[config.mk]
export PLATFORM = ihp-sg13g2
export DESIGN_NAME = booth_mul4_seq
export DESIGN_NICKNAME = d
export VERILOG_FILES = /design/src/rtl/booth_mul4_seq.sv
export SDC_FILE = /design/constraint.sdc
export NUM_CORES = 1
export LEC_CHECK = 0
export ABC_CLOCK_PERIOD_IN_PS = 3000
export BUFFER_PORTS_ARGS = -buffer_cell sg13g2_buf_2
export CORE_UTILIZATION = 57
export CTS_BUF_LIST = sg13g2_buf_16
export CTS_CLUSTER_DIAMETER = 40
export DETAILED_ROUTE_END_ITERATION = 7
export PLACE_DENSITY_LB_ADDON = 0.12
export SLEW_MARGIN = 15
export SYNTH_ARGS = -nofsm -noshare
export SYNTH_HDL_FRONTEND = slang
export SYNTH_SLANG_ARGS = --single-unit
[constraint.sdc]
create_clock -name clk -period 3 [get_ports clk]
set_input_delay 0.75 -clock clk [delete_from_list [all_inputs] [get_ports clk]]
set_output_delay 0.75 -clock clk [all_outputs]
set_load 0.01 [all_outputs]
[src/rtl/booth_mul4_seq.sv]
// Sequential radix-2 Booth controller for 4x4 signed multiplication.
// Each CALC cycle runs one Booth step. The add/subtract itself is done by an external 4-bit stage.
module booth_mul4_seq (
  input  logic       clk,
  input  logic       rst_n,
  input  logic       start,
  input  logic [3:0] a,
  input  logic [3:0] b,
  output logic       busy,
  output logic       done,
  output logic [7:0] product,
  output logic [3:0] adder_x,
  output logic [3:0] adder_y,
  output logic       adder_sub,
  input  logic [3:0] adder_z,
  input  logic       adder_cout
);

  localparam logic [1:0] IDLE = 2'd0;
  localparam logic [1:0] CALC = 2'd1;
  localparam logic [1:0] DONE = 2'd2;

  logic [1:0] state_q, state_d;
  logic [3:0] acc_q, acc_d;
  logic [3:0] mq_q, mq_d;
  logic       qm1_q, qm1_d;
  logic [3:0] mcand_q, mcand_d;
  logic [1:0] cnt_q, cnt_d;
  logic [7:0] product_q, product_d;

  logic       step_op;
  logic [3:0] step_s;
  logic       step_e;

  // Adder operands come only from registers, so the path through the external stage cannot loop.
  assign adder_x   = acc_q;
  assign adder_y   = mcand_q;
  assign adder_sub = mq_q[0] & ~qm1_q;

  assign busy    = (state_q == CALC);
  assign done    = (state_q == DONE);
  assign product = product_q;

  // Pairs 01 and 10 use the stage result. The sign bit is rebuilt as bit 4 of the
  // sign-extended sum, which keeps M = -8 exact.
  assign step_op = mq_q[0] ^ qm1_q;
  assign step_s  = step_op ? adder_z : acc_q;
  assign step_e  = step_op ? (acc_q[3] ^ mcand_q[3] ^ adder_sub ^ adder_cout) : acc_q[3];

  always_comb begin
    state_d   = state_q;
    acc_d     = acc_q;
    mq_d      = mq_q;
    qm1_d     = qm1_q;
    mcand_d   = mcand_q;
    cnt_d     = cnt_q;
    product_d = product_q;
    case (state_q)
      IDLE: begin
        if (start) begin
          acc_d   = 4'd0;
          mq_d    = b;
          qm1_d   = 1'b0;
          mcand_d = a;
          cnt_d   = 2'd0;
          state_d = CALC;
        end
      end
      CALC: begin
        acc_d = {step_e, step_s[3:1]};
        mq_d  = {step_s[0], mq_q[3:1]};
        qm1_d = mq_q[0];
        cnt_d = cnt_q + 2'd1;
        if (cnt_q == 2'd3) begin
          product_d = {step_e, step_s[3:1], step_s[0], mq_q[3:1]};
          state_d   = DONE;
        end
      end
      DONE:    state_d = IDLE;
      default: state_d = IDLE;
    endcase
  end

  always_ff @(posedge clk) begin
    if (!rst_n) begin
      state_q   <= IDLE;
      acc_q     <= 4'd0;
      mq_q      <= 4'd0;
      qm1_q     <= 1'b0;
      mcand_q   <= 4'd0;
      cnt_q     <= 2'd0;
      product_q <= 8'd0;
    end else begin
      state_q   <= state_d;
      acc_q     <= acc_d;
      mq_q      <= mq_d;
      qm1_q     <= qm1_d;
      mcand_q   <= mcand_d;
      cnt_q     <= cnt_d;
      product_q <= product_d;
    end
  end

endmodule

==> results of run 1 <==
flip-flops by register name, summed over array words and instances, names as in the netlist:
name,flops
state_q,2
product,8
cnt_q,2
adder_x,4
mq_q,4
qm1_q,1
adder_y,4
through the flow:
stage	setup slack (ns)	utilization, %	total power [W]	instance area [um2]	std cells
global route	1.48	78.5	0.000904	2960	184
floorplan	1.61	-	0.000517	2440	142
finish	1.55	78.5	0.000880	2960	184
global placement	1.49	72.1	0.000534	2720	176
detailed placement	1.42	72.1	0.000537	2720	176
CTS	1.55	78.5	0.000883	2960	184
cell type report:
class                      instances  share of cell area [%]
inverter                           4                   0.735
tie                               25                    6.12
clock buffer                       5                    7.65
sequential                        25                    41.3
multi-input combinational         81                    31.5
clock inverter                     3                   0.551
timing repair buffer              41                    12.1
metal layers:
layer / vias to the layer above / track usage [%]
Metal5: - / 0
Metal4: 0 / 0
Metal3: 8 / 8.67
Metal2: 424 / 18.1
Metal1: 523 / -
cells in the mapped netlist (all sizes together):
cell type,count,area share (%)
tiehi,1,0.32
nand3b,1,0.56
nand2,2,0.64
nand3,2,0.80
and2,13,5.2
nand2b,2,0.80
inv,4,0.96
dfrbpq,25,54
nor2,11,3.5
xor2,2,1.3
and3,2,1.1
o21ai,6,2.4
nor2b,11,4.7
or2,1,0.40
xnor2,1,0.64
a22oi,8,3.8
buf,7,3.7
mux2,19,15
critical path, cell delays in order (launching register included):
cell	delay [ns]
dfrbpq_1	0.18
buf_1	0.16
nor2b_1	0.14
buf_2	0.09
report_power, final:
| part | switching, W | internal (W) |
|---|---|---|
| Sequential | 0.00000697 | 0.000466 |
| Combinational | 0.0000295 | 0.0000315 |
| Clock | 0.000100 | 0.000246 |
final timing paths:
kind              slack [ns]    endpoint  depth (start not counted)       start
setup / recovery        1.55        done                          3  state_q[1]
hold / removal          0.30  product[7]                          2  product[7]
setup reg to reg        1.59  product[1]                          7  state_q[1]
hold reg to reg         0.30  product[7]                          2  product[7]
kinds of logic (layout without fill, tap and decap cells):
group                     count (synthesis)  count (layout)  synth area share, %
and+or+nand+nor                          45              45                 17.7
DFF                                      25              25                 54.0
muxes                                    19              19                 15.2
AOI/OAI and AO/OA                        14              14                 6.22
buffers and inverters                    11              53                 4.64
xor gates and xnor gates                  3               3                 1.92
other                                     1              25                0.320
==> run_results.csv, run 1 <==
group,metric,value,unit
global_routing,grt.total_usage,6.38,%
clock_tree,cts_setup_buffers,0,
clock_tree,clk_latency,0.13,ns
yosys,ys_seq_area_share,54.0,%
clock_tree,cts_resized,0,
detailed_routing,wl_metal3,1560,um
timing,slew_violations,0,
floorplanning,coreArea,0.00377,mm2
clock_tree,cts_buffer_depth,2,
timing,setup_viol,0,
timing,max_freq,689,MHz
timing,skew,0.00168,ns
power_and_ir_drop,vdd_drop_max,2360,uV
detailed_routing,firstDrtPassIters,4,
detailed_routing,drc,0,
worst_setup_path,cp_data_arrival_time,0.70,ns
clock_tree,cts_hold_buf,0,
yosys,yosys_warnings,1,
yosys,synth.avg_cell_area,19.2,um2
outcome,status,"finished, final reports clean",
layout,multi_input_area,933,um2
floorplanning,die_w,98.1,um
detailed_routing,vias,955,
detailed_routing,drtIter0Drc,63,
floorplanning,ioPinCount,35,
layout,layout_commonest_cell,"buf_2",
worst_setup_path,critPathKind,"reg -> out",
layout,drive_gt1_share,22.3,%
global_routing,antenna_found_initial,0,
place,dp_hpwl,3230,um
detailed_routing,avgRoutedWirePerCell,22.2,um
power_and_ir_drop,powerDensity,297,mW/mm2
floorplanning,die_h,98.1,um
layout,antennaDiodeCount,0,
clock_tree,path_clk_slew,0.02,ns
timing,fin_hold_ws,0.300,ns
power_and_ir_drop,leakage,73.3,nW
floorplanning,initial_core_util,60.1,%
yosys,ys_types,20,
clock_tree,tritoncts,"built",
floorplanning,num_tap_cells,0,
yosys,synthCells,118,
detailed_routing,wl_metal2,2500,um
detailed_routing,postRouteWirelength,4090,um
timing,hold_violations,0,
yosys,ys_seq_elements,25,
floorplanning,rows,16,
job,cap_violations,0,
layout,fill_cells,148,
layout,syn_to_final_growth,30.5,%
timing,drv_fanout,0,
timing,worst_pin_slew,0.273,ns
detailed_routing,viasPerCell,5.19,
global_routing,grt_start_max_net_pins,9,
worst_setup_path,critical_path_required,2.25,ns
timing,tns,0,ns
layout,regArea,0.00122,mm2
clock_tree,numCtsBuffers,5,
clock_tree,h-tree-depth,2,
worst_hold_path,min_path_type,"reg -> reg",
timing,min_period,1.45,ns
detailed_routing,maxUsedRoutingLayer,"Metal4",
place,gp_congestion,0.469,
layout,layout_common_cells,"34 x buf_2, 25 x dfrbpq_1, 25 x tiehi",
detailed_routing,antenna_left,0,
timing,relSlewSlack,89.1,%
worst_setup_path,setup.worst_path.start_class,"flip-flop",
yosys,synth_area,0.00227,mm2
detailed_routing,route.metal4.wl,28,um
layout,nNetsFinal,199,
timing,rsz0062_at_grt,"false",
clock_tree,cts-root-buf,"buf_16",
global_routing,grt_pass1_wl,6540,um
global_routing,grt_pass1_vias,1013,
global_routing,overflow,0,
place,port_buffers,34,
worst_setup_path,end_kind,"output pin",
worst_setup_path,worst-path-max-fanout,8,
clock_tree,cts.sinks,25,
floorplanning,die-area,0.00962,mm2
timing,finalCritPeriodShare,48.4,%
No activity file was read; power rests on OpenSTA's default activity.
==> run 2: changes to the inputs <==
--- a/config.mk
+++ b/config.mk
@@ -5,9 +5,9 @@
 export SDC_FILE = /design/constraint.sdc
 export NUM_CORES = 1
 export LEC_CHECK = 0
-export ABC_CLOCK_PERIOD_IN_PS = 3000
+export ABC_CLOCK_PERIOD_IN_PS = 1320
 export BUFFER_PORTS_ARGS = -buffer_cell sg13g2_buf_2
-export CORE_UTILIZATION = 57
+export CORE_UTILIZATION = 48
 export CTS_BUF_LIST = sg13g2_buf_16
 export CTS_CLUSTER_DIAMETER = 40
 export DETAILED_ROUTE_END_ITERATION = 7
==> constraint.sdc (replaced) <==
create_clock -name clk -period 1.32 [get_ports clk]
set_input_delay 0.33 -clock clk [delete_from_list [all_inputs] [get_ports clk]]
set_output_delay 0.33 -clock clk [all_outputs]
set_load 0.01 [all_outputs]
==> run 2 against run 1 <==
Routed wire length is 3.2% lower. Core utilization is 11 points lower. Register-to-register slack worse by 1.3 ns. Sequential cell count stayed put. Non-clock buffer count is 1 higher. Sequential share of layout area is 0.13 points lower. Sequential power is 130% higher. First-iteration DRC count is 17% lower. Worst setup slack worse by 1.4 ns. Die area is 12% higher. Clock-buffer cell count stayed put. Combinational power is 130% higher. Critical path type unchanged. Highest routed layer unchanged.
==> run_results.csv, run 2 (synthesis results as in run 1) <==
group,metric,value,unit
outcome,status,"finished, final reports clean",
clock_tree,cts_hold_buf,0,
clock_tree,cts_resized,0,
clock_tree,cts_buffer_depth,2,
job,cap_violations,0,
timing,skew,0.00116,ns
timing,drv_fanout,0,
global_routing,grt_pass1_vias,975,
clock_tree,path_clk_slew,0.02,ns
worst_setup_path,cp_data_arrival_time,0.80,ns
power_and_ir_drop,vdd_drop_max,2490,uV
floorplanning,ioPinCount,35,
timing,setup_viol,0,
place,gp_congestion,0.471,
layout,syn_to_final_growth,30.9,%
detailed_routing,avgRoutedWirePerCell,21.4,um
detailed_routing,drc,0,
detailed_routing,antenna_left,0,
floorplanning,die_w,104,um
floorplanning,die-area,0.0108,mm2
global_routing,grt_start_max_net_pins,9,
timing,max_freq,883,MHz
layout,final_util,67.9,%
timing,worst_pin_slew,0.247,ns
timing,rsz0062_at_grt,"false",
clock_tree,tritoncts,"built",
worst_setup_path,critPathKind,"reg -> out",
detailed_routing,viasPerCell,4.99,
floorplanning,initial_core_util,51.8,%
detailed_routing,vias,923,
timing,relSlewSlack,90.1,%
layout,regArea,0.00122,mm2
worst_setup_path,worst-path-max-fanout,8,
timing,min_period,1.13,ns
power_and_ir_drop,leakage,109,nW
place,port_buffers,34,
global_routing,grt.total_usage,5.39,%
layout,multi_input_area,933,um2
timing,hold_violations,0,
floorplanning,coreArea,0.00438,mm2
worst_setup_path,critical_path_required,0.99,ns
layout,drive_gt1_share,22.7,%
worst_setup_path,setup.worst_path.start_class,"flip-flop",
worst_setup_path,critPathSlowestCell,"dfrbpq_1",
floorplanning,rows,17,
layout,layout_common_cells,"35 x buf_2, 25 x dfrbpq_1, 25 x tiehi",
floorplanning,num_tap_cells,0,
global_routing,globalRoutemetal3Util,7.64,%
detailed_routing,firstDrtPassIters,3,
layout,layout_commonest_cell,"buf_2",
layout,largest_reg_flops,8,
global_routing,busiest_layer,"Metal2",
layout,nNetsFinal,200,
global_routing,grt_pass1_wl,6300,um
clock_tree,numCtsBuffers,5,
layout,design_area,0.00297,mm2
timing,finalCritPeriodShare,85.8,%
place,placed_area,0.00273,mm2
timing,tns,0,ns
worst_hold_path,min_path_type,"reg -> reg",
clock_tree,cts.sinks,25,
power_and_ir_drop,fin_total_pwr,0.00199,W
worst_setup_path,path_cells,"nor2b_2 > buf_1 > buf_2",
worst_setup_path,critPathMaxStageDelay,0.21,ns
global_routing,use_metal2,14.9,%
clock_tree,h-tree-depth,2,
detailed_routing,postRouteWirelength,3960,um
place,dp_hpwl,3190,um
detailed_routing,drtIter0Drc,52,
worst_setup_path,end_kind,"output pin",
global_routing,metal4_usage,0,%
timing,fin_hold_ws,0.302,ns
global_routing,antenna_found_initial,0,
timing,slew_violations,0,
clock_tree,cts-root-buf,"buf_16",
floorplanning,die_h,104,um
clock_tree,cts_setup_buffers,0,
global_routing,overflow,0,
power_and_ir_drop,powerDensity,670,mW/mm2
clock_tree,clk_latency,0.13,ns
layout,fill_cells,206,
layout,antennaDiodeCount,0,
## run 2: cell type report
cell class,instances,share of cell area (%)
flip-flops and latches,25,41.2
multi-input cells,81,31.4
repair buffers,42,12.4
clock buffers,5,7.63
tie cells,25,6.11
inverters,4,0.733
clock inverters,3,0.549
## run 2: worst paths after layout
kind,startpoint,end,slack [ns],depth (start not counted)
hold reg to reg,product[7],product[7],0.30,2
setup reg to reg,state_q[0],product[3],0.27,5
hold / removal,product[7],product[7],0.30,2
setup / recovery,state_q[0],busy,0.19,3
## run 2: per-stage QoR
| step | setup WS, ns | instances |
|---|---|---|
| after global routing | 0.112 | 185 |
| final | 0.187 | 185 |
| after detailed placement | 0.194 | 177 |
| after floorplan | 0.346 | 142 |
| after CTS | 0.178 | 185 |
| after global placement | 0.230 | 177 |
## run 2: metal layers
layer	part of all wire [%]	up-vias	wire, um
Metal1	-	523	-
Metal2	61	398	2410
Metal3	39	2	1540
Metal4	0.20	0	8
Metal5	0	-	0
## run 2: power by group
part / total, W / switching (W) / internal, W
Sequential: 0.00107 / 0.0000147 / 0.00106
Combinational: 0.000138 / 0.0000654 / 0.0000721
Clock: 0.000780 / 0.000222 / 0.000558
## run 2: worst max-delay path, delay by kind of cell, from the launching register on
family	cells	cell delay, ns
and+or+nand+nor	1	0.13
buffers and inverters	2	0.33
DFF	1	0.21
==> run 3: changes to the inputs <==
--- a/config.mk
+++ b/config.mk
@@ -5,9 +5,10 @@
 export SDC_FILE = /design/constraint.sdc
 export NUM_CORES = 1
 export LEC_CHECK = 0
+export ABC_AREA = 1
 export ABC_CLOCK_PERIOD_IN_PS = 1320
 export BUFFER_PORTS_ARGS = -buffer_cell sg13g2_buf_2
-export CORE_UTILIZATION = 48
+export CORE_UTILIZATION = 47
 export CTS_BUF_LIST = sg13g2_buf_16
 export CTS_CLUSTER_DIAMETER = 40
 export DETAILED_ROUTE_END_ITERATION = 7
==> run 3 against run 2 <==
Sequential power barely moved. Final cell count rose by 10%. Combinational power fell by 14%. Power fell by 0.79%. Hold slack got worse by 0.0074 ns. Clock power rose by 0.5%. Clock skew barely moved. Via count rose by 11%. Global-route usage rose by 0.63 points. Largest cell class unchanged. Highest routed layer unchanged.
==> run_results.csv, run 3 <==
group,metric,value,unit
layout,fill_cells,225,
yosys,yosys_warnings,1,
detailed_routing,firstDrtPassIters,4,
timing,max_freq,938,MHz
job,cap_violations,0,
layout,multi_input_area,760,um2
yosys,ys_types,19,
layout,layout_common_cells,"35 x buf_2, 25 x dfrbpq_1, 25 x tiehi",
detailed_routing,drc,0,
detailed_routing,drtIter0Drc,54,
worst_setup_path,reg2reg_from,"state_q[0]",
layout,layout_commonest_cell,"buf_2",
place,dp_hpwl,3430,um
layout,syn_to_final_growth,33.8,%
floorplanning,die_h,103,um
detailed_routing,antenna_left,0,
yosys,synth_area,0.00215,mm2
layout,antennaDiodeCount,0,
yosys,synth_top_area_share,57.0,%
layout,largest_reg_flops,8,
clock_tree,cts_setup_buffers,0,
detailed_routing,avgRoutedWirePerCell,20.3,um
worst_setup_path,crit_start,"state_q[0]",
worst_setup_path,worst-path-max-fanout,8,
worst_hold_path,min_path_type,"reg -> reg",
yosys,yosysMostFrequentCell,"dfrbpq_1",
outcome,status,"finished, final reports clean",
floorplanning,coreArea,0.00432,mm2
clock_tree,path_clk_slew,0.02,ns
layout,regArea,0.00122,mm2
power_and_ir_drop,leakage,105,nW
global_routing,grt_pass1_wl,6930,um
worst_setup_path,cp_data_arrival_time,1.07,ns
place,gp_congestion,0.510,
clock_tree,cts.sinks,25,
yosys,yosys-top-cells-area,"dfrbpq_1 57%, nand2_1 8.1%, a21oi_1 6.3%",
worst_setup_path,r2r_setup_slack,0.25,ns
yosys,ys_seq_elements,25,
timing,setup_viol,0,
yosys,synth_area_leader_cell,"dfrbpq_1",
floorplanning,initial_core_util,49.8,%
clock_tree,cts_hold_buf,0,
detailed_routing,postRouteWirelength,4140,um
timing,min_period,1.07,ns
worst_setup_path,critPathKind,"reg -> reg",
timing,tns,0,ns
detailed_routing,viasPerCell,5.01,
worst_setup_path,end_kind,"flip-flop",
yosys,synth_common_cells,"25 x dfrbpq_1, 24 x nand2_1, 19 x inv_1",
layout,drive_gt1_share,23.0,%
clock_tree,numCtsBuffers,5,
yosys,synth-main-ff-cell,"dfrbpq_1",
power_and_ir_drop,vdd_drop_max,11700,uV
floorplanning,die_w,103,um
yosys,ys_seq_area_share,57.0,%
place,placed_area,0.00263,mm2
layout,nNetsFinal,219,
clock_tree,h-tree-depth,2,
worst_setup_path,timing.rr.end,"product[0]",
timing,worst_pin_slew,0.218,ns
clock_tree,tritoncts,"built",
detailed_routing,vias,1023,
floorplanning,die-area,0.0105,mm2
yosys,synthCells,138,
floorplanning,ioPinCount,35,
floorplanning,rows,17,
worst_setup_path,rr_worst_depth,8,
timing,slew_violations,0,
yosys,synth.avg_cell_area,15.6,um2
timing,skew,0.000896,ns
worst_setup_path,critical_path_required,1.32,ns
global_routing,overflow,0,
global_routing,grt.total_usage,6.02,%
global_routing,grt_pass1_vias,1124,
clock_tree,cts_resized,0,
place,port_buffers,34,
global_routing,antenna_found_initial,0,
global_routing,grt_start_max_net_pins,9,
timing,finalCritPeriodShare,80.8,%
timing,rsz0062_at_grt,"false",
worst_setup_path,crit_path_end,"product[0]",
timing,drv_fanout,0,
power_and_ir_drop,powerDensity,687,mW/mm2
clock_tree,cts_buffer_depth,2,
timing,relSlewSlack,91.3,%
floorplanning,num_tap_cells,0,
worst_setup_path,setup.worst_path.start_class,"flip-flop",
clock_tree,clk_latency,0.13,ns
clock_tree,cts-root-buf,"buf_16",
layout,design_area,0.00288,mm2
timing,hold_violations,0,
run 3: power breakdown:
group,switching [W],internal [W]
combinational,0.0000752,0.0000441
sequential,0.0000115,0.00106
clock,0.000225,0.000558
total,0.000312,0.00166
run 3: per-stage QoR:
stage,total power [W],instances,setup WS (ns),util (%),hold WS [ns]
finish,0.00198,204,0.254,66.6,0.295
global route,0.00204,204,0.162,66.6,0.310
CTS,0.00199,204,0.253,66.6,0.298
detailed placement,0.00120,196,0.228,61.0,0.290
global placement,0.00120,196,0.257,61.0,0.284
floorplan,0.00115,162,0.391,-,0.287
run 3: cell type report:
type / instances / share of cell area (%)
Sequential cell: 25 / 42.6
Multi-Input combinational cell: 86 / 26.4
Timing Repair Buffer: 38 / 11.8
Clock buffer: 5 / 7.88
Tie cell: 25 / 6.31
Inverter: 22 / 4.48
Clock inverter: 3 / 0.567
run 3: worst max-delay path, stage by stage (launching register included):
cell      delay [ns]
dfrbpq_1        0.19
inv_1           0.05
nor2_2          0.11
inv_2           0.07
nor3_2          0.17
inv_4           0.09
nor2_2          0.11
inv_2           0.06
o21ai_1         0.09
run 3: worst min path at each step:
stage	startpoint	end	slack [ns]	cells after the start
CTS	product[4]	product[4]	0.30	2
detailed placement	product[4]	product[4]	0.29	2
finish	product[4]	product[4]	0.30	2
global route	product[4]	product[4]	0.31	2
floorplan	mq_q[1]	product[0]	0.29	2
global placement	product[2]	product[2]	0.28	2
run 3: metal layers:
metal   wire [um]  track usage, %  up-vias  share of wire (%)
Metal5          0               0        -                  0
Metal4         47               0        0                1.1
Metal3       1790            9.17       14                 43
Metal2       2300            15.8      438                 56
Metal1          -               -      571                  -
run 3: logic make-up (layout without fill, tap and decap cells):
family | Yosys count | after routing | share of synthesized area, %
compound gates | 35 | 35 | 15.7
other cells | 1 | 25 | 0.338
flops | 25 | 25 | 57.0
xor+xnor | 2 | 2 | 1.35
simple gates | 49 | 49 | 18.3
buf+inv | 26 | 68 | 7.34
